## src/rtl/palindrome_seq_ctrl_pkg.sv

```systemverilog
// Shared types and helpers for the decimal-palindrome controller.
// Optional feature macro: PAL_BCD_OUT_EN (adds the bcd_digits result port).
package pal_pkg;

  localparam int BCD_W = 4;

  typedef enum logic [2:0] {
    IDLE,
    CONVERT,
    LEN,
    COMPARE,
    DONE
  } state_e;

  // Decimal digits needed for 2^w-1; 2^w is never a power of ten, so
  // floor(w*log10(2))+1 is exact for any positive w.
  function automatic int digits_for_width(input int w);
    if (w <= 0) return 1;
    return (w * 30103) / 100000 + 1;
  endfunction

endpackage

```

## src/rtl/palindrome_seq_ctrl_if.sv

```systemverilog
// Number-in / verdict-out bundle for palindrome_seq_ctrl.
// Optional feature macro: PAL_BCD_OUT_EN (adds bcd_digits).
// Handshake: a transfer happens on a rising clk edge where valid && ready;
// a source holds its payload stable while valid is high and unaccepted.
interface palindrome_seq_ctrl_if #(
  parameter int WIDTH      = 10,
  parameter int MAX_DIGITS = 4
);
  import pal_pkg::*;

  localparam int CNT_W = $clog2(MAX_DIGITS + 1);

  logic             in_valid;
  logic             in_ready;
  logic [WIDTH-1:0] number;
  logic             out_valid;
  logic             out_ready;
  logic             is_palindrome;
  logic [CNT_W-1:0] num_digits;
  logic             busy;
  state_e           dbg_state;
`ifdef PAL_BCD_OUT_EN
  logic [BCD_W*MAX_DIGITS-1:0] bcd_digits;
`endif

  modport master (
    output in_valid, number, out_ready,
    input  in_ready, out_valid, is_palindrome, num_digits, busy, dbg_state
`ifdef PAL_BCD_OUT_EN
    , input bcd_digits
`endif
  );

  modport slave (
    input  in_valid, number, out_ready,
    output in_ready, out_valid, is_palindrome, num_digits, busy, dbg_state
`ifdef PAL_BCD_OUT_EN
    , output bcd_digits
`endif
  );

endinterface

```

## src/rtl/palindrome_seq_ctrl_bin2bcd_seq.sv

```systemverilog
// Iterative double-dabble converter: one input bit per cycle, fixed WIDTH-cycle run.
// done_o pulses for one cycle after the last shift; bcd_o then holds until the next start.
module bin2bcd_seq
  import pal_pkg::*;
#(
  parameter int WIDTH      = 10,
  parameter int MAX_DIGITS = 4
) (
  input  logic                        clk,
  input  logic                        rst,
  input  logic                        start_i,
  input  logic [WIDTH-1:0]            bin_i,
  output logic [BCD_W*MAX_DIGITS-1:0] bcd_o,
  output logic                        done_o
);

  localparam int BW = BCD_W * MAX_DIGITS;
  localparam int CW = $clog2(WIDTH + 1);

  logic [WIDTH-1:0] bin_q;
  logic [BW-1:0]    bcd_q;
  logic [BW-1:0]    adj;
  logic [BW-1:0]    bcd_d;
  logic [CW-1:0]    cnt_q;
  logic             run_q;
  logic             done_q;

  // Correct every digit that would overflow past 9 once doubled.
  always_comb begin
    adj = '0;
    for (int i = 0; i < MAX_DIGITS; i++) begin
      if (bcd_q[i*BCD_W +: BCD_W] >= 4'd5) begin
        adj[i*BCD_W +: BCD_W] = bcd_q[i*BCD_W +: BCD_W] + 4'd3;
      end else begin
        adj[i*BCD_W +: BCD_W] = bcd_q[i*BCD_W +: BCD_W];
      end
    end
    bcd_d = {adj[BW-2:0], bin_q[WIDTH-1]};
  end

  always_ff @(posedge clk or posedge rst) begin
    if (rst) begin
      bin_q  <= '0;
      bcd_q  <= '0;
      cnt_q  <= '0;
      run_q  <= 1'b0;
      done_q <= 1'b0;
    end else begin
      done_q <= 1'b0;
      if (start_i) begin
        bin_q <= bin_i;
        bcd_q <= '0;
        cnt_q <= '0;
        run_q <= 1'b1;
      end else if (run_q) begin
        bcd_q <= bcd_d;
        bin_q <= bin_q << 1;
        cnt_q <= cnt_q + CW'(1);
        if (cnt_q == CW'(WIDTH - 1)) begin
          run_q  <= 1'b0;
          done_q <= 1'b1;
        end
      end
    end
  end

  assign bcd_o  = bcd_q;
  assign done_o = done_q;

endmodule

```

## src/rtl/palindrome_seq_ctrl.sv

```systemverilog
// Decimal-palindrome controller: convert to BCD, measure length, compare outer digit pairs.
// Optional feature macro: PAL_BCD_OUT_EN (exposes the converted BCD value with the result).
module palindrome_seq_ctrl
  import pal_pkg::*;
#(
  parameter int WIDTH      = 10,
  parameter int MAX_DIGITS = 4
) (
  input logic                 clk,
  input logic                 rst,
  palindrome_seq_ctrl_if.slave io
);

  localparam int CNT_W = $clog2(MAX_DIGITS + 1);
  localparam int IDX_W = (MAX_DIGITS > 1) ? $clog2(MAX_DIGITS) : 1;
  localparam int BW    = BCD_W * MAX_DIGITS;

  generate
    if (MAX_DIGITS < digits_for_width(WIDTH)) begin : g_bad_cfg
      $error("palindrome_seq_ctrl: MAX_DIGITS too small for 2^WIDTH-1");
    end
  endgenerate

  state_e           state_q;
  logic             in_ready_q;
  logic             out_valid_q;
  logic             busy_q;
  logic             is_pal_q;
  logic [CNT_W-1:0] num_digits_q;
  logic [CNT_W-1:0] n_q;
  logic [IDX_W-1:0] lo_q;
  logic [IDX_W-1:0] hi_q;
`ifdef PAL_BCD_OUT_EN
  logic [BW-1:0]    bcd_out_q;
`endif

  logic             start;
  logic             conv_done;
  logic [BW-1:0]    bcd_w;
  logic [3:0]       dig [MAX_DIGITS];
  logic [CNT_W-1:0] n_calc;
  logic             pair_last;

  assign start = (state_q == IDLE) && io.in_valid && in_ready_q;

  bin2bcd_seq #(
    .WIDTH      (WIDTH),
    .MAX_DIGITS (MAX_DIGITS)
  ) u_conv (
    .clk     (clk),
    .rst     (rst),
    .start_i (start),
    .bin_i   (io.number),
    .bcd_o   (bcd_w),
    .done_o  (conv_done)
  );

  // Significant length: leading zero digits never count, and zero itself is one digit.
  always_comb begin
    n_calc = CNT_W'(1);
    for (int i = 0; i < MAX_DIGITS; i++) begin
      dig[i] = bcd_w[i*BCD_W +: BCD_W];
      if (bcd_w[i*BCD_W +: BCD_W] != 4'd0) n_calc = CNT_W'(i + 1);
    end
  end

  // After this pair the indices would meet or cross, so nothing is left to compare.
  assign pair_last = (int'(lo_q) + 2) >= int'(hi_q);

  always_ff @(posedge clk or posedge rst) begin
    if (rst) begin
      state_q      <= IDLE;
      in_ready_q   <= 1'b1;
      out_valid_q  <= 1'b0;
      busy_q       <= 1'b0;
      is_pal_q     <= 1'b0;
      num_digits_q <= '0;
      n_q          <= '0;
      lo_q         <= '0;
      hi_q         <= '0;
`ifdef PAL_BCD_OUT_EN
      bcd_out_q    <= '0;
`endif
    end else begin
      unique case (state_q)
        IDLE: begin
          if (start) begin
            state_q    <= CONVERT;
            in_ready_q <= 1'b0;
            busy_q     <= 1'b1;
          end
        end
        CONVERT: begin
          if (conv_done) state_q <= LEN;
        end
        LEN: begin
          lo_q <= '0;
          hi_q <= IDX_W'(n_calc - CNT_W'(1));
          n_q  <= n_calc;
`ifdef PAL_BCD_OUT_EN
          bcd_out_q <= bcd_w;
`endif
          if (n_calc == CNT_W'(1)) begin
            is_pal_q     <= 1'b1;
            num_digits_q <= n_calc;
            out_valid_q  <= 1'b1;
            state_q      <= DONE;
          end else begin
            state_q <= COMPARE;
          end
        end
        COMPARE: begin
          if (dig[lo_q] != dig[hi_q]) begin
            is_pal_q     <= 1'b0;
            num_digits_q <= n_q;
            out_valid_q  <= 1'b1;
            state_q      <= DONE;
          end else if (pair_last) begin
            is_pal_q     <= 1'b1;
            num_digits_q <= n_q;
            out_valid_q  <= 1'b1;
            state_q      <= DONE;
          end else begin
            lo_q <= lo_q + IDX_W'(1);
            hi_q <= hi_q - IDX_W'(1);
          end
        end
        DONE: begin
          if (io.out_ready) begin
            out_valid_q <= 1'b0;
            in_ready_q  <= 1'b1;
            busy_q      <= 1'b0;
            state_q     <= IDLE;
          end
        end
        default: state_q <= IDLE;
      endcase
    end
  end

  assign io.in_ready      = in_ready_q;
  assign io.out_valid     = out_valid_q;
  assign io.busy          = busy_q;
  assign io.is_palindrome = is_pal_q;
  assign io.num_digits    = num_digits_q;
  assign io.dbg_state     = state_q;
`ifdef PAL_BCD_OUT_EN
  assign io.bcd_digits    = bcd_out_q;
`endif

endmodule

```

## src/flat_wrapper.sv

```systemverilog
// flat-port wrapper written by rule: the top's interface ports become plain ports
module palindrome_seq_ctrl_flat import pal_pkg::*;
#(
  parameter int WIDTH      = 10,
  parameter int MAX_DIGITS = 4
)
  (clk, rst, io_in_valid, io_number, io_out_ready, io_in_ready, io_out_valid, io_is_palindrome, io_num_digits, io_busy, io_dbg_state);
  palindrome_seq_ctrl_if #(.WIDTH(WIDTH), .MAX_DIGITS(MAX_DIGITS)) io_i ();
  input logic clk;
  input logic rst;
  input wire logic [$bits(io_i.in_valid)-1:0] io_in_valid;
  input wire logic [$bits(io_i.number)-1:0] io_number;
  input wire logic [$bits(io_i.out_ready)-1:0] io_out_ready;
  output wire logic [$bits(io_i.in_ready)-1:0] io_in_ready;
  output wire logic [$bits(io_i.out_valid)-1:0] io_out_valid;
  output wire logic [$bits(io_i.is_palindrome)-1:0] io_is_palindrome;
  output wire logic [$bits(io_i.num_digits)-1:0] io_num_digits;
  output wire logic [$bits(io_i.busy)-1:0] io_busy;
  output wire logic [$bits(io_i.dbg_state)-1:0] io_dbg_state;
  assign io_i.in_valid = io_in_valid;
  assign io_i.number = io_number;
  assign io_i.out_ready = io_out_ready;
  assign io_in_ready = io_i.in_ready;
  assign io_out_valid = io_i.out_valid;
  assign io_is_palindrome = io_i.is_palindrome;
  assign io_num_digits = io_i.num_digits;
  assign io_busy = io_i.busy;
  assign io_dbg_state = io_i.dbg_state;
  palindrome_seq_ctrl #(.WIDTH(WIDTH), .MAX_DIGITS(MAX_DIGITS)) u_core (.clk(clk), .rst(rst), .io(io_i));
endmodule
```

## config.mk

```make
export PLATFORM = ihp-sg13g2
export DESIGN_NAME = palindrome_seq_ctrl_flat
export DESIGN_NICKNAME = d
export VERILOG_FILES = /design/src/rtl/palindrome_seq_ctrl_pkg.sv /design/src/rtl/palindrome_seq_ctrl_if.sv /design/src/rtl/palindrome_seq_ctrl_bin2bcd_seq.sv /design/src/rtl/palindrome_seq_ctrl.sv /design/src/flat_wrapper.sv
export SDC_FILE = /design/constraint.sdc
export NUM_CORES = 1
export LEC_CHECK = 0
export ABC_CLOCK_PERIOD_IN_PS = 1150
export BUFFER_PORTS_ARGS = -buffer_cell sg13g2_buf_2
export CAP_MARGIN = 20
export CORE_MARGIN = 20
export CORE_UTILIZATION = 45
export CTS_BUF_LIST = sg13g2_buf_8 sg13g2_buf_16
export DETAILED_ROUTE_END_ITERATION = 12
export PLACE_DENSITY_LB_ADDON = 0.1
export SLEW_MARGIN = 15
export SYNTH_ARGS = -nofsm -noshare
export SYNTH_HDL_FRONTEND = slang
export SYNTH_SLANG_ARGS = --single-unit
```

## constraint.sdc

```tcl
create_clock -name clk -period 1.15 [get_ports clk]
set_input_delay 0 -clock clk [delete_from_list [all_inputs] [get_ports clk]]
set_output_delay 0 -clock clk [all_outputs]
set_load 0.03 [all_outputs]
```

## ihp-sg13g2_excerpts/config.mk

```make
# Excerpt of ihp-sg13g2/config.mk
# The design's config.mk overrides what is set with ?=.
export DONT_USE_CELLS += \
sg13g2_lgcp_1 \
sg13g2_sighold \
sg13g2_slgcp_1 \
sg13g2_dfrbp_2
export MIN_ROUTING_LAYER    ?= Metal2
export MAX_ROUTING_LAYER    ?= Metal5
```

## ihp-sg13g2_excerpts/tech.lef

```lef
# Excerpt of ihp-sg13g2/lef/sg13g2_tech.lef
LAYER Metal2
  TYPE ROUTING ;
  DIRECTION VERTICAL ;
  PITCH 0.48 ;
  WIDTH 0.20 ;
END Metal2
LAYER Metal3
  TYPE ROUTING ;
  DIRECTION HORIZONTAL ;
  PITCH 0.42 ;
  WIDTH 0.20 ;
END Metal3
LAYER Metal4
  TYPE ROUTING ;
  DIRECTION VERTICAL ;
  PITCH 0.48 ;
  WIDTH 0.20 ;
END Metal4
LAYER Metal5
  TYPE ROUTING ;
  DIRECTION HORIZONTAL ;
  PITCH 0.42 ;
  WIDTH 0.20 ;
END Metal5
# Excerpt of ihp-sg13g2/lef/sg13g2_stdcell.lef
SITE CoreSite
  CLASS CORE ;
  SIZE 0.48 BY 3.78 ;
END CoreSite
```

## ihp-sg13g2_excerpts/setRC.tcl

```tcl
# Excerpt of ihp-sg13g2/setRC.tcl
# Resistance in kohm and capacitance in pF, per um of wire. Final timing uses extracted values instead.
set_layer_rc -layer Metal2 -resistance 2.53519E-03 -capacitance 1.69121E-04
set_layer_rc -layer Metal3 -resistance 1.54329E-03 -capacitance 1.82832E-04
set_layer_rc -layer Metal4 -resistance 6.31424E-04 -capacitance 1.66454E-04
set_layer_rc -layer Metal5 -resistance 6.84051E-04 -capacitance 8.57431E-05
set_wire_rc -signal -resistance 2.07259E-03 -capacitance 1.73072E-04
set_wire_rc -clock -resistance 2.48603E-03 -capacitance 1.44812E-04
```

## ihp-sg13g2_excerpts/cells.lib

```liberty
/* Parts of the Liberty data used for synthesis and timing (excerpt, values as in the source).
   Cells: for some kinds of gate, the type with the most total area after synthesis (run 1). Some
   cells of the worst setup path after layout (run 1) are included. Some of that path's arcs have
   their delay table, with only the index points near the path's slews and loads. Of an arc's
   conditions, only those that set its delay on the path are kept. Everything else is left out. */
/* ihp-sg13g2/lib/sg13g2_stdcell_typ_1p20V_25C.lib */
library (sg13g2_stdcell_typ_1p20V_25C) {
  delay_model : table_lookup;
  capacitive_load_unit (1,pf);
  leakage_power_unit : "1pW";
  time_unit : "1ns";
  voltage_unit : "1V";
  input_threshold_pct_fall : 50;
  input_threshold_pct_rise : 50;
  nom_temperature : 25;
  nom_voltage : 1.2;
  output_threshold_pct_fall : 50;
  output_threshold_pct_rise : 50;
  slew_lower_threshold_pct_fall : 20;
  slew_lower_threshold_pct_rise : 20;
  slew_upper_threshold_pct_fall : 80;
  slew_upper_threshold_pct_rise : 80;
  operating_conditions (sg13g2_stdcell_typ_1p20V_25C) {
    process : 1;
    temperature : 25;
    voltage : 1.2;
  }
  lu_table_template (TIMING_DELAY_7x7ds1) {
    variable_1 : input_net_transition;
    variable_2 : total_output_net_capacitance;
  }
  cell (sg13g2_a21o_1) {
    area : 12.7008;
    pin (X) {
      direction : "output";
      function : "((A1*A2)+B1)";
      timing () {
        related_pin : "A2";
        timing_sense : positive_unate;
        timing_type : combinational;
        when : "!B1";
        cell_rise (TIMING_DELAY_7x7ds1) {
          index_1 ("0.0186, 0.0966");
          index_2 ("0.001, 0.0234");
          values ( \
            "0.0846909, 0.155278", \
            "0.117911, 0.188922" \
          );
        }
      }
    }
    pin (A1) {
      direction : "input";
      capacitance : 0.00271758;
      rise_capacitance : 0.00270998;
      fall_capacitance : 0.00272519;
    }
    pin (A2) {
      direction : "input";
      capacitance : 0.00280734;
      rise_capacitance : 0.00285139;
      fall_capacitance : 0.00276328;
    }
    pin (B1) {
      direction : "input";
      capacitance : 0.00263163;
      rise_capacitance : 0.00269596;
      fall_capacitance : 0.00256731;
    }
  }
  cell (sg13g2_buf_2) {
    area : 9.072;
    pin (X) {
      direction : "output";
      function : "A";
      timing () {
        related_pin : "A";
        timing_sense : positive_unate;
        timing_type : combinational;
        cell_rise (TIMING_DELAY_7x7ds1) {
          index_1 ("0.0186, 0.0966, 0.174");
          index_2 ("0.001, 0.0468");
          values ( \
            "0.0560683, 0.126202", \
            "0.0935084, 0.164723", \
            "0.117733, 0.190429" \
          );
        }
      }
    }
    pin (A) {
      direction : "input";
      capacitance : 0.00261926;
      rise_capacitance : 0.002663;
      fall_capacitance : 0.00257552;
    }
  }
  cell (sg13g2_dfrbpq_1) {
    area : 48.9888;
    cell_leakage_power : 510.516;
    pin (Q) {
      direction : "output";
      function : "IQ";
    }
    pin (CLK) {
      direction : "input";
      capacitance : 0.00276968;
      rise_capacitance : 0.00296935;
      fall_capacitance : 0.00253673;
    }
    pin (D) {
      direction : "input";
      capacitance : 0.00141962;
      rise_capacitance : 0.00140953;
      fall_capacitance : 0.00142972;
    }
    pin (RESET_B) {
      direction : "input";
      capacitance : 0.00508666;
      rise_capacitance : 0.00509659;
      fall_capacitance : 0.00507838;
    }
    ff (IQ,IQN) {
      clear : "RESET_B'";
      clocked_on : "CLK";
      next_state : "D";
    }
  }
  cell (sg13g2_mux4_1) {
    area : 38.1024;
    cell_leakage_power : 464.975;
    pin (X) {
      direction : "output";
      function : "(A0*(!S0*!S1))+(A1*(S0*!S1))+(A2*(!S0*S1))+(A3*(S0*S1))";
      timing () {
        related_pin : "S0";
        timing_sense : negative_unate;
        timing_type : combinational;
        when : "(A2 * !A3 * S1)";
        cell_fall (TIMING_DELAY_7x7ds1) {
          index_1 ("0.0186, 0.0966, 0.174, 0.3294");
          index_2 ("0.001, 0.0234");
          values ( \
            "0.194835, 0.275779", \
            "0.234428, 0.315231", \
            "0.259685, 0.3404", \
            "0.296848, 0.377372" \
          );
        }
      }
    }
    pin (A0) {
      direction : "input";
      capacitance : 0.0027824;
      rise_capacitance : 0.00282588;
      fall_capacitance : 0.00273892;
    }
    pin (A1) {
      direction : "input";
      capacitance : 0.00275974;
      rise_capacitance : 0.00280055;
      fall_capacitance : 0.00271894;
    }
    pin (A2) {
      direction : "input";
      capacitance : 0.00278105;
      rise_capacitance : 0.0028228;
      fall_capacitance : 0.0027393;
    }
    pin (A3) {
      direction : "input";
      capacitance : 0.00284281;
      rise_capacitance : 0.00288339;
      fall_capacitance : 0.00280222;
    }
    pin (S0) {
      direction : "input";
      capacitance : 0.00824878;
      rise_capacitance : 0.00983066;
      fall_capacitance : 0.0066669;
    }
    pin (S1) {
      direction : "input";
      capacitance : 0.00501805;
      rise_capacitance : 0.0050733;
      fall_capacitance : 0.0049628;
    }
  }
  cell (sg13g2_nor4_2) {
    area : 21.7728;
    pin (Y) {
      direction : "output";
      function : "!(A+B+C+D)";
      timing () {
        related_pin : "B";
        timing_sense : negative_unate;
        timing_type : combinational;
        cell_rise (TIMING_DELAY_7x7ds1) {
          index_1 ("0.0186, 0.0966");
          index_2 ("0.001, 0.0468");
          values ( \
            "0.106402, 0.381209", \
            "0.131772, 0.407908" \
          );
        }
      }
    }
    pin (A) {
      direction : "input";
      capacitance : 0.00575888;
      rise_capacitance : 0.00569235;
      fall_capacitance : 0.0058254;
    }
    pin (B) {
      direction : "input";
      capacitance : 0.00571716;
      rise_capacitance : 0.00569981;
      fall_capacitance : 0.0057345;
    }
    pin (C) {
      direction : "input";
      capacitance : 0.00567206;
      rise_capacitance : 0.00570015;
      fall_capacitance : 0.00564397;
    }
    pin (D) {
      direction : "input";
      capacitance : 0.00553397;
      rise_capacitance : 0.00571868;
      fall_capacitance : 0.00534926;
    }
  }
  cell (sg13g2_o21ai_1) {
    area : 9.072;
    cell_leakage_power : 126.64;
    pin (Y) {
      direction : "output";
      function : "!((A1+A2)*B1)";
    }
    pin (A1) {
      direction : "input";
      capacitance : 0.00337155;
      rise_capacitance : 0.00346418;
      fall_capacitance : 0.00327892;
    }
    pin (A2) {
      direction : "input";
      capacitance : 0.0033406;
      rise_capacitance : 0.00352754;
      fall_capacitance : 0.00315366;
    }
    pin (B1) {
      direction : "input";
      capacitance : 0.00320963;
      rise_capacitance : 0.00329962;
      fall_capacitance : 0.00311964;
    }
  }
  cell (sg13g2_xor2_1) {
    area : 14.5152;
    pin (X) {
      direction : "output";
      function : "(A^B)";
      timing () {
        related_pin : "A";
        timing_sense : positive_unate;
        timing_type : combinational;
        when : "!B";
        cell_fall (TIMING_DELAY_7x7ds1) {
          index_1 ("0.0186, 0.0966");
          index_2 ("0.001, 0.0234, 0.039");
          values ( \
            "0.0876569, 0.14919, 0.184604", \
            "0.116582, 0.179129, 0.214719" \
          );
        }
      }
    }
    pin (A) {
      direction : "input";
      capacitance : 0.00574527;
      rise_capacitance : 0.00581365;
      fall_capacitance : 0.00567688;
    }
    pin (B) {
      direction : "input";
      capacitance : 0.00513561;
      rise_capacitance : 0.00521677;
      fall_capacitance : 0.00505445;
    }
  }
}
```

# --- Word level (Yosys, flattened, before mapping) ---
# Index checks and enable logic that the tools add are counted.
totals:
  reg_bits: 49
  latch_bits: 0
  mem_bits_rw: 0
  rom_bits: 0
  word_cells: 115
  n_memories: 0
op_classes:
  addsub: 9
  mul: 0
  div_mod_pow: 0
  n_lt_le_gt_ge: 7
  eq_ne: 14
  shifts: 0
  n_mux: 54
  n_bitwise: 2
  reduce_logical: 15
ops:
  columns: ["operator", "count"]
  rows:
  - ["$mux W4", 9]
  - ["$mux W3", 11]
  - ["$ge A32 B3 Y1", 1]
  - ["$mux W16", 2]
  - ["$mux W10", 2]
  - ["$bmux W4 S2", 2]
  - ["$ge A4 B3 Y1 const B", 4]
  - ["$pmux W3 S5", 1]
  - ["$mux W1", 14]
  - ["$add A4 B2 Y4 const B", 3]
  - ["$mux W2", 6]
  - ["$reduce_bool A4 Y1", 3]
  - ["$reduce_and A3 Y1", 3]
  - ["$ne A2 B2 Y1 const B", 4]
  - ["$pmux W2 S2", 2]
  - ["$reduce_and A4 Y1", 2]
  - ["$eq A3 B1 Y1 const B", 2]
  - ["$eq A3 B2 Y1 const B", 2]
  - ["$ge A3 B3 Y1 const B", 2]
  - ["$not A2 Y3", 2]
  - ["$pmux W1 S2", 3]
  - ["$pmux W3 S2", 1]
  - ["$reduce_bool A2 Y1", 3]
  - ["$add A4 B1 Y4 const B", 1]
  - ["other kinds (13)", 16]

# --- Longest topological paths before layout ---
# Gate-level depths: netlist (run 1).
depth:
  depth_word: 7
  mapped_depth: 7

# --- Hierarchy ---
# From an unflattened synthesis (run 1), not the netlist that was laid out.
hier_totals:
  hier_cells: 286
  hier_area_um2: 5060.2
modules_own_cells:
  columns: ["mod", "instances", "cells_each", "area_per_inst_um2", "seq_area_each_um2"]
  rows:
  - ["bin2bcd_seq", 1, 187, 3126.1, 1567.6]
  - ["palindrome_seq_ctrl", 1, 99, 1934.1, 832.8]

# --- Worst setup path after synthesis (run 1) ---
# Ideal clock, no wire load.
synth_path:
  path_type: "reg2reg"
  startpoint: "register u_core.hi_q[0]"
  endpoint: "register u_core.num_digits_q[1] (netlist: u_core.io.num_digits[1])"
  setup_ps: 117
  arrival_time_ps: 1142
  path_slack_ps: -109
  path_stages_with_launch: 7
  path_cell_list: "dfrbpq_1 > buf_16 > mux4_1 > xor2_1 > nor4_2 > a21o_1 > a21o_1"
synth_via:
  elab_chain_cells: 7
  elab_cells_between_ends: 10
  cone_classes: "1 x order compare; 2 x eq/ne; 5 x mux; 1 x bitwise; 1 x reduce/logical"
synth_rtl:
  columns: ["item", "line_no", "rtl"]
  rows:
  - ["start: declaration", "palindrome_seq_ctrl.sv:32", "logic [IDX_W-1:0] hi_q;"]
  - ["start signal: assignment", "palindrome_seq_ctrl.sv:98", "hi_q <= IDX_W'(n_calc - CNT_W'(1));"]
  - ["start signal: assignment", "palindrome_seq_ctrl.sv:125", "hi_q <= hi_q - IDX_W'(1);"]
  - ["parallel branches: the longest is 7 deep, another holds $ge A32 B3 Y1", null, null]
  - ["end signal: assignment", "palindrome_seq_ctrl.sv:105", "num_digits_q <= n_calc;"]
  - ["end signal: assignment", "palindrome_seq_ctrl.sv:115", "num_digits_q <= n_q;"]
  - ["end signal: assignment", "palindrome_seq_ctrl.sv:120", "num_digits_q <= n_q;"]
  - ["end: declaration", "palindrome_seq_ctrl.sv:29", "logic [CNT_W-1:0] num_digits_q;"]
# Parallel ways; which one is timed is not known. The select of a mux whose other input is x is not followed.
# A chain may end at the register's enable or synchronous reset.

# --- Worst setup path after layout (run 1) ---
# Ends and elaborated chain as after synthesis.

# --- Cells and area after synthesis (run 1), for the excerpt's cell types ---
synth_cell_usage:
  columns: ["cell", "count", "area_um2"]
  rows:
  - ["dfrbpq_1", 49, 2400.5]
  - ["o21ai_1", 35, 317.5]
  - ["mux4_1", 8, 304.8]
  - ["xor2_1", 10, 145.2]
  - ["nor4_2", 2, 43.5]
  - ["a21o_1", 3, 38.1]
  - ["buf_2", 4, 36.3]
  - ["types not in the excerpt (23)", 180, 1716.1]
  - ["total", 291, 5002.0]

# --- Worst setup path after layout (run 1), arc by arc ---
# With extracted wires. A load is pins plus wire; the timer also models wire resistance, so a delay can differ from the table's value at that load.
layout_launch:
  path_type: "reg2reg"
  launch_clock_arrival_ns: 0.1727
layout_path_arcs:
  columns: ["cell", "arc", "edges", "wire_delay_in_ns", "input_slew_ns", "output_load_pF", "arc_delay_ns", "t_out_ns"]
  rows:
  - ["dfrbpq_2", "CLK->Q", "rise->rise", 0.0000, 0.0304, 0.0506, 0.2499, 0.4226]
  - ["mux4_1", "S0->X", "rise->fall", 0.0007, 0.1098, 0.0061, 0.2572, 0.6805]
  - ["xor2_1", "A->X", "fall->fall", 0.0000, 0.0468, 0.0070, 0.1148, 0.7953]
  - ["nor4_2", "B->Y", "fall->rise", 0.0000, 0.0634, 0.0044, 0.1413, 0.9367]
  - ["buf_2", "A->X", "rise->rise", 0.0000, 0.1018, 0.0302, 0.1404, 1.0771]
  - ["a21o_1", "A2->X", "rise->rise", 0.0003, 0.0722, 0.0112, 0.1398, 1.2172]
  - ["a21o_1", "A1->X", "rise->rise", 0.0001, 0.0637, 0.0025, 0.1063, 1.3236]
layout_path_end:
  arrival_time_ns: 1.3236
  required_time_ns: 1.2073
  path_slack_ns: -0.1163

==> results.json, run 1 <==
{
  "grt_overflow": 0,
  "final_nets": 394,
  "cts_sinks": 49,
  "setup_slack_ns": -0.116,
  "insertion_delay_ns": 0.17,
  "maxCapViolCount": 0,
  "rsz0062_at_grt": "yes",
  "grt_max_degree": 9,
  "dpl_worst_slack_ns": -0.193,
  "core-area_sq_um": 10700,
  "path_cells": "mux4_1 -> xor2_1 -> nor4_2 -> buf_2 -> a21o_1 -> a21o_1",
  "wl_metal3_microns": 3640,
  "wl_microns": 8650,
  "fin_util": 0.549,
  "reg2reg_depth": 6,
  "use_metal4": 0,
  "io_buffers": 23,
  "crit_path_top_delay_cell": "mux4_1",
  "cp-end-kind": "flop",
  "grt_use_metal3": 0.0829,
  "cp.depth": 6,
  "vias": 2331,
  "metal2_usage": 0.156,
  "synth_top_cell_by_area": "dfrbpq_1",
  "cts_tree": "built",
  "cp_max_fo": 6,
  "drt_iter0_markers": 138,
  "worst_pin_slew_ns": 0.314,
  "whs_ns": 0.0308,
  "worstHoldStart": "io_in_valid",
  "wire_per_inst_microns": 22.5,
  "r2r_end": "u_core.io.num_digits[1]",
  "run_status": "finished, violations left",
  "grt_pass1_vias": 2298,
  "final_common_cell": "buf_1",
  "netlist.area_leader.share": 0.480,
  "hold_depth": 3,
  "top_usage_layer": "Metal2",
  "fin_total_pwr_mw": 6.81,
  "dp_hpwl_microns": 6570,
  "clock-root-buffer": "buf_8",
  "grt_antenna_before_repair": 0,
  "metal4_length_microns": 174,
  "via_per_inst": 6.05,
  "hold_violations": 0,
  "die_width_microns": 145,
  "synth_nets": 305,
  "arrival_ns": 1.32,
  "seq_area_frac_synth": 0.480,
  "yosys-top-cells-area": "dfrbpq_1 (48%), o21ai_1 (6.3%), mux4_1 (6.1%)",
  "cts-htree-levels": 3,
  "path_buf_inv": 1,
  "max_freq_mhz": 790,
  "cp_top_family": "multiplexers",
  "leakage_nw": 338,
  "ys_warn_count": 1,
  "cp-start-kind": "flop",
  "whs_endpoint": "u_core.io.in_ready",
  "num_rows": 27,
  "nWellTaps": 0,
  "fin_skew_ns": 0.00276,
  "ir_drop_v": 0.0143,
  "setup_viol": 10,
  "drcViolationCount": 0,
  "diodes": 0,
  "period_needed_ns": 1.27,
  "clkTransAtPathRegs_ns": 0.03,
  "synth-seq-cells": 49,
  "timing.final.crit_share": 1.10,
  "gp_congestion": 0.490,
  "cts_made_buffers": 9,
  "violations": "negative setup slack",
  "clock_path_buffers": 2,
  "synth_cell_types": 30,
  "final_cell_mix": "buf_1 (52), dfrbpq_1 (46), o21ai_1 (35), buf_2 (35), a21oi_1 (30)",
  "postSynthAreaPerCell_sq_um": 17.2,
  "fill_cells": 591,
  "grt_pass1_wl_microns": 14100,
  "layout-drive-gt1-share": 0.151,
  "r2r_slack_ns": -0.12,
  "mappedNetlistArea_sq_um": 5000,
  "first_pass_iters": 4,
  "track_usage": 0.0575,
  "ant_nets": 0,
  "power_density_nw_per_um2": 1160,
  "timing.rr.start": "u_core.hi_q[0]",
  "syn-instance-count": 291,
  "cp_data_required_time_ns": 1.21,
  "metal2_length_microns": 4830,
  "critPathMaxStageDelay_ns": 0.26,
  "critPathMostFrequentCell": "a21o_1",
  "start_util": 0.466,
  "slew_viol_final": 0,
  "die_h_microns": 145,
  "path_class": "flop to flop",
  "ios": 24,
  "area_growth_syn_to_layout_pct": 17.8,
  "drv_fanout": 0,
  "dieArea_sq_um": 21200,
  "worstHoldPathType": "primary input to flop",
  "relSlewSlack": 0.875
}
==> worst register-to-register path: cells and delay by family, from the launching register on <==
family / cells / stage delay (ns)
mux: 1 / 0.26
simple gates: 1 / 0.14
xor+xnor: 1 / 0.11
compound gates: 2 / 0.25
flops: 1 / 0.25
buf+inv: 1 / 0.14
==> registers in the layout, summed over array words and instances (netlist names), 2 cells and up <==
name	flops
u_core.io.num_digits	3
u_core.io.dbg_state	3
u_core.lo_q	2
u_core.u_conv.bin_q	10
u_core.n_q	3
u_core.u_conv.bcd_o	16
u_core.hi_q	2
u_core.u_conv.cnt_q	4
==> repair_timing <==
item,CTS,global route
endpoints found under the hold margin,10,0
pin swaps,3,1
gates resized for setup,2,8
hold buffers,10,0
endpoints found under the setup margin,10,26
setup buffers,2,1
==> stage by stage <==
| stage | TNS [ns] | cells | instance area, sq um |
|---|---|---|---|
| final | -0.847 | 385 | 5890 |
| after global routing | -1.69 | 385 | 5890 |
| after CTS | -0.851 | 384 | 5860 |
| after detailed placement | -1.52 | 356 | 5420 |
| after global placement | -1.52 | 356 | 5420 |
| after floorplan | -0.380 | 291 | 5010 |
==> kinds of logic (layout without fill, tap and decap cells) <==
family | after synthesis | count (layout) | share of synthesized area
xor gates and xnor gates | 11 | 11 | 0.0319
AOI/OAI and AO/OA | 84 | 84 | 0.163
buffers and inverters | 29 | 123 | 0.0642
muxes | 14 | 14 | 0.0827
and+or+nand+nor | 104 | 104 | 0.178
DFF | 49 | 49 | 0.480
==> area by class of cell <==
cell class	count	area, sq um	share of cell area
clock buffer	9	212	0.0360
clock inverter	7	38.1	0.00647
inverter	9	49.0	0.00832
multi-input combinational	213	2300	0.391
sequential	49	2410	0.408
timing repair buffer	98	882	0.150
==> routing by layer <==
metal | vias to the layer above | part of all wire
Metal1 | 1254 | -
Metal3 | 47 | 0.42
Metal4 | 0 | 0.020
Metal2 | 1030 | 0.56
Metal5 | - | 0
==> worst max-delay path by stage <==
stage                        start  slack (ns)                       to
floorplan           u_core.lo_q[0]       -0.08  u_core.io.num_digits[1]
global placement    u_core.lo_q[0]       -0.19  u_core.io.num_digits[1]
detailed placement  u_core.lo_q[0]       -0.19           u_core.lo_q[0]
CTS                 u_core.hi_q[0]       -0.12  u_core.io.num_digits[1]
global route        u_core.hi_q[0]       -0.19  u_core.io.num_digits[2]
finish              u_core.hi_q[0]       -0.12  u_core.io.num_digits[1]
==> report_power, final <==
| group | switching [mW] | internal (mW) |
|---|---|---|
| sequential | 0.350 | 3.17 |
| combinational | 1.21 | 1.04 |
| clock | 0.440 | 0.594 |
==> cells in the mapped netlist <==
master and instances:
dfrbpq_1 49, nor2b_1 3, a221oi_1 4, nor2b_2 1, mux2_1 6, inv_1 9, nor3_1 1, xor2_1 10
a21oi_2 1, xnor2_1 1, a21oi_1 33, nor4_2 2, o21ai_1 35, nor2_1 28, mux4_1 8, a21o_1 3
and2_1 17, buf_8 5, and3_1 2, nand4_1 1, or4_1 2, buf_16 1, nand2_2 1, buf_1 10
buf_2 4, nand3_1 8, nor4_1 3, nand2_1 31, a22oi_1 8, nand2b_1 4
Power figures use the tool's default switching activity.
==> inputs of run 2 (changes only) <==
- SKIP_LAST_GASP: unset -> 1
==> run 2 against run 1 <==
Compared with the run above: the flow still finishes with violations (negative setup slack); critical endpoint unchanged; via count about the same; non-clock buffer count stayed put; combinational power about the same; sequential power is essentially flat; highest routed layer unchanged; critical path type unchanged; critical path depth did not move; first-iteration DRC count increased by 4.3%; die area did not move; global-route usage did not move; fmax hardly changed; power hardly changed.
==> results.json, run 2 (synthesis results as in run 1) <==
{
  "clockPowerShare": 0.152,
  "cp_top_family": "multiplexers",
  "arrival_ns": 1.32,
  "slew_viol_final": 0,
  "power.switching_mw": 2.00,
  "start_util": 0.466,
  "period_needed_ns": 1.27,
  "comb_power_share": 0.330,
  "grt_pass1_wl_microns": 14100,
  "power.internal_mw": 4.80,
  "setup_viol": 10,
  "cts_sinks": 49,
  "critPathMostFrequentCell": "a21o_1",
  "dp_hpwl_microns": 6570,
  "vias": 2329,
  "layout-drive-gt1-share": 0.148,
  "gp_congestion": 0.490,
  "largest_register_ffs": 16,
  "drcViolationCount": 0,
  "worst_pin_slew_ns": 0.282,
  "ir_drop_v": 0.0143,
  "clkTransAtPathRegs_ns": 0.03,
  "cts_tree": "built",
  "cp-start-kind": "flop",
  "ant_nets": 0,
  "die_h_microns": 145,
  "cp_data_required_time_ns": 1.21,
  "cp_max_fo": 6,
  "seq_area_sq_um": 2410,
  "final_nets": 394,
  "violations": "negative setup slack",
  "die_width_microns": 145,
  "cp-startpoint": "u_core.hi_q[0]",
  "diodes": 0,
  "area_growth_syn_to_layout_pct": 17.7,
  "track_usage": 0.0575,
  "switching_share": 0.294,
  "cts_made_buffers": 9,
  "core-area_sq_um": 10700,
  "timing.final.crit_share": 1.10,
  "crit_path_top_delay_cell": "mux4_1",
  "hold_violations": 0,
  "insertion_delay_ns": 0.17,
  "post_dp_cell_area_sq_um": 5420,
  "ios": 24,
  "final_cell_mix": "buf_1 (52), dfrbpq_1 (46), o21ai_1 (35), buf_2 (35), a21oi_1 (31)",
  "fin_util": 0.549,
  "rsz0062_at_grt": "yes",
  "path_cells": "mux4_1 -> xor2_1 -> nor4_2 -> buf_2 -> a21o_1 -> a21o_1",
  "clock_path_buffers": 2,
  "p_seq_frac": 0.518,
  "grt_pass1_vias": 2298,
  "cts-htree-levels": 3,
  "via_per_inst": 6.05,
  "first_pass_iters": 4,
  "path_class": "flop to flop",
  "crit_end": "u_core.io.num_digits[1]",
  "grt_antenna_before_repair": 0,
  "wire_per_inst_microns": 22.4,
  "max_freq_mhz": 790,
  "stdcell_area_sq_um": 5890,
  "cp.depth": 6,
  "wl_microns": 8640,
  "leakage_nw": 338,
  "fin_skew_ns": 0.00277,
  "maxCapViolCount": 0,
  "fill_cells": 592,
  "worstHoldPathType": "primary input to flop",
  "reg2reg_depth": 6,
  "clock-root-buffer": "buf_8",
  "drt_iter0_markers": 144,
  "critPathMaxStageDelay_ns": 0.26,
  "run_status": "finished, violations left",
  "final_common_cell": "buf_1",
  "dpl_worst_slack_ns": -0.193,
  "setup_slack_ns": -0.116,
  "power_density_nw_per_um2": 1160,
  "relSlewSlack": 0.888,
  "dieArea_sq_um": 21200,
  "grt_max_degree": 9,
  "path_buf_inv": 1,
  "drv_fanout": 0,
  "cp-end-kind": "flop",
  "r2r_end": "u_core.io.num_digits[1]",
  "nWellTaps": 0,
  "timing.rr.start": "u_core.hi_q[0]",
  "r2r_slack_ns": -0.12,
  "num_rows": 27,
  "multiInputGateArea_sq_um": 2300,
  "io_buffers": 23,
  "grt_overflow": 0
}
==> run 2: stage by stage <==
step	power (mW)	std cells	TNS (ns)	hold WS, ns
2_1_floorplan	5.15	291	-0.380	0.0956
5_1_grt	7.17	385	-1.68	0.0429
4_1_cts	6.82	384	-0.851	0.0404
6_report	6.80	385	-0.859	0.0289
3_5_place_dp	5.73	356	-1.52	0.164
3_3_place_gp	5.69	356	-1.52	0.161
==> run 2: area by class of cell <==
cell class | count | share of cell area
Sequential cell | 49 | 0.409
Timing Repair Buffer | 98 | 0.150
Clock inverter | 7 | 0.00647
Multi-Input combinational cell | 213 | 0.391
Inverter | 9 | 0.00832
Clock buffer | 9 | 0.0361
==> run 2: worst min path at each step <==
stage	startpoint	endpoint	slack, ns	cells past startpoint
global placement	io_number[1]	u_core.u_conv.bin_q[1]	0.16	3
finish	io_in_valid	u_core.io.in_ready	0.03	3
CTS	io_in_valid	u_core.io.in_ready	0.04	3
global route	io_in_valid	u_core.io.in_ready	0.04	3
detailed placement	io_number[1]	u_core.u_conv.bin_q[1]	0.16	3
floorplan	io_number[0]	u_core.u_conv.bin_q[0]	0.1	2
==> run 2: tightest hold or removal path, stage by stage <==
cell	delay, ns
buf_2	0.07
nand2_2	0.04
a21oi_1	0.06
==> run 2: power groups by stage <==
stage | sequential [mW] | clock, mW | combinational (mW)
3_5_place_dp | 3.54 | 0 | 2.19
6_report | 3.52 | 1.03 | 2.24
5_1_grt | 3.58 | 1.12 | 2.47
3_3_place_gp | 3.53 | 0 | 2.16
2_1_floorplan | 3.53 | 0 | 1.62
4_1_cts | 3.52 | 1.06 | 2.23
==> run 2: layer usage <==
metal	wire, microns	GRT usage	vias to the layer above	share of wire
Metal1	-	-	1255	-
Metal2	4840	0.156	1024	0.56
Metal3	3610	0.0829	50	0.42
Metal4	187	0	0	0.022
Metal5	0	0	-	0
==> run 2: what timing repair did <==
action	CTS	global route
setup buffers	2	1
hold endpoints to repair	10	0
hold buffers	10	0
gates resized for setup	2	7
endpoints found under the setup margin	10	26
pin swaps	3	1
==> inputs of run 3 (changes only) <==
- GPL_TIMING_DRIVEN: unset -> 0
- MAX_ROUTING_LAYER: unset -> Metal4
==> run 3 against run 2 <==
Compared with the run above: the run still ends with negative setup slack unresolved; non-clock buffer count is 7 lower; core utilization is 2.2 points higher; clock power hardly changed.
==> results.json, run 3 (synthesis results as in run 1) <==
{
  "dieArea_sq_um": 21200,
  "rsz0062_at_grt": "yes",
  "worst_pin_slew_ns": 0.394,
  "gp_congestion": 0.604,
  "ant_nets": 0,
  "setup_slack_ns": -0.132,
  "maxCapViolCount": 0,
  "cts-htree-levels": 3,
  "drv_fanout": 0,
  "cp.depth": 7,
  "multiInputGateArea_sq_um": 2340,
  "path_cells": "buf_16 -> mux4_1 -> xor2_1 -> nor4_2 -> buf_2 -> a21o_1 -> a21o_1",
  "wl_microns": 9710,
  "grt_pass1_vias": 2390,
  "timing.rr.start": "u_core.hi_q[0]",
  "clockPowerShare": 0.144,
  "dpl_worst_slack_ns": -0.490,
  "wl_metal3_microns": 3930,
  "max_freq_mhz": 780,
  "final_cell_mix": "dfrbpq_1 (43), buf_2 (39), o21ai_1 (35)",
  "fill_cells": 592,
  "dp_hpwl_microns": 6960,
  "stdcell_area_sq_um": 6130,
  "arrival_ns": 1.35,
  "diodes": 0,
  "via_per_inst": 6.25,
  "grt_max_degree": 9,
  "die_width_microns": 145,
  "io_buffers": 23,
  "grt_antenna_before_repair": 0,
  "final_common_cell": "dfrbpq_1",
  "finalSetupTns_ns": -0.956,
  "fin_skew_ns": 0.00349,
  "layout-drive-gt1-share": 0.228,
  "crit_end": "u_core.io.num_digits[1]",
  "clock_path_buffers": 2,
  "worstHoldPathType": "primary input to flop",
  "area_growth_syn_to_layout_pct": 22.5,
  "first_pass_iters": 4,
  "cp_max_fo": 6,
  "p_seq_frac": 0.494,
  "drt_iter0_markers": 156,
  "switching_share": 0.295,
  "num_rows": 27,
  "cts_tree": "built",
  "violations": "negative setup slack",
  "core-area_sq_um": 10700,
  "whs_ns": 0.0594,
  "instances_no_fill": 378,
  "slew_viol_final": 0,
  "dp.cells": 340,
  "final_nets": 387,
  "path_class": "flop to flop",
  "clkTransAtPathRegs_ns": 0.03,
  "cp-start-kind": "flop",
  "cts_sinks": 49,
  "ir_drop_v": 0.0134,
  "r2r_slack_ns": -0.13,
  "power.switching_mw": 2.13,
  "critPathMostFrequentCell": "a21o_1",
  "wire_per_inst_microns": 25.7,
  "metal4_length_microns": 157,
  "largest_register_ffs": 16,
  "crit_path_top_delay_cell": "mux4_1",
  "leakage_nw": 327,
  "reg2reg_depth": 7,
  "drcViolationCount": 0,
  "clock-root-buffer": "buf_8",
  "cts_made_buffers": 9,
  "cp_top_family": "compound AO/OA/AOI/OAI gates",
  "path_buf_inv": 2,
  "setup_viol": 10,
  "critPathMaxStageDelay_ns": 0.23,
  "relSlewSlack": 0.843,
  "post_dp_cell_area_sq_um": 5410,
  "insertion_delay_ns": 0.18,
  "vias": 2363,
  "grt_pass1_wl_microns": 15400,
  "r2r_end": "u_core.io.num_digits[1]",
  "power_density_nw_per_um2": 1180,
  "period_needed_ns": 1.28,
  "comb_power_share": 0.361,
  "timing.final.crit_share": 1.12,
  "power.internal_mw": 5.09,
  "grt_overflow": 0,
  "cp-end-kind": "flop",
  "run_status": "finished, violations left",
  "hold_violations": 0,
  "track_usage": 0.0885,
  "start_util": 0.466,
  "nWellTaps": 0,
  "ios": 24,
  "cp_data_required_time_ns": 1.21,
  "metal2_length_microns": 5620,
  "seq_area_sq_um": 2410,
  "die_h_microns": 145,
  "cp-startpoint": "u_core.hi_q[0]",
  "top_layer_used": "Metal4"
}
[run 3: cell types whose count changed in the layout (fill, tap and decap cells not counted), sizes merged]
cell  change
buf       -7
[run 3: stage by stage]
| step | power (mW) | util |
|---|---|---|
| after floorplan | 5.15 | - |
| after global placement | 5.64 | 0.486 |
| after detailed placement | 5.81 | 0.504 |
| after CTS | 7.17 | 0.564 |
| after global routing | 7.59 | 0.571 |
| final | 7.22 | 0.571 |
[run 3: worst min path at each step]
stage / startpoint / end / slack (ns) / cells after the start
after floorplan: io_number[0] / u_core.u_conv.bin_q[0] / 0.1 / 2
after global placement: io_number[0] / u_core.u_conv.bin_q[0] / 0.16 / 3
after detailed placement: io_number[8] / u_core.u_conv.bin_q[8] / 0.16 / 3
after CTS: io_in_valid / u_core.io.in_ready / 0.03 / 3
after global routing: io_out_ready / u_core.io.dbg_state[2] / 0.06 / 4
final: io_out_ready / u_core.io.dbg_state[2] / 0.06 / 4
[run 3: what timing repair did]
action                                  4_1_cts  5_1_grt
resized for setup                            45       14
endpoints found under the setup margin       44       35
hold buffers                                 10        0
pin swaps                                     8        6
hold endpoints to repair                     10        0
setup buffers                                11        4
[run 3: cell type report]
type,instances,area share
flip-flops and latches,49,0.394
multi-input cells,213,0.382
repair buffers,74,0.140
plain buffers,17,0.0350
clock buffers,9,0.0347
inverters,9,0.00800
clock inverters,7,0.00622
[run 3: power by group through the flow]
stage	Clock, mW	Combinational, mW	Sequential (mW)
floorplan	0	1.62	3.53
global placement	0	2.12	3.53
detailed placement	0	2.27	3.54
CTS	1.07	2.54	3.56
global route	1.13	2.83	3.63
finish	1.04	2.61	3.57
[run 3: tightest hold or removal path, stage by stage]
cell and delay (ns):
buf_2 0.07, inv_1 0.04, nand3_1 0.04, nand2_1 0.04
[run 3: layer usage]
layer | track usage | vias up
Metal3 | 0.0903 | 49
Metal2 | 0.174 | 1072
Metal5 | - | -
Metal4 | 0 | 0
Metal1 | - | 1242
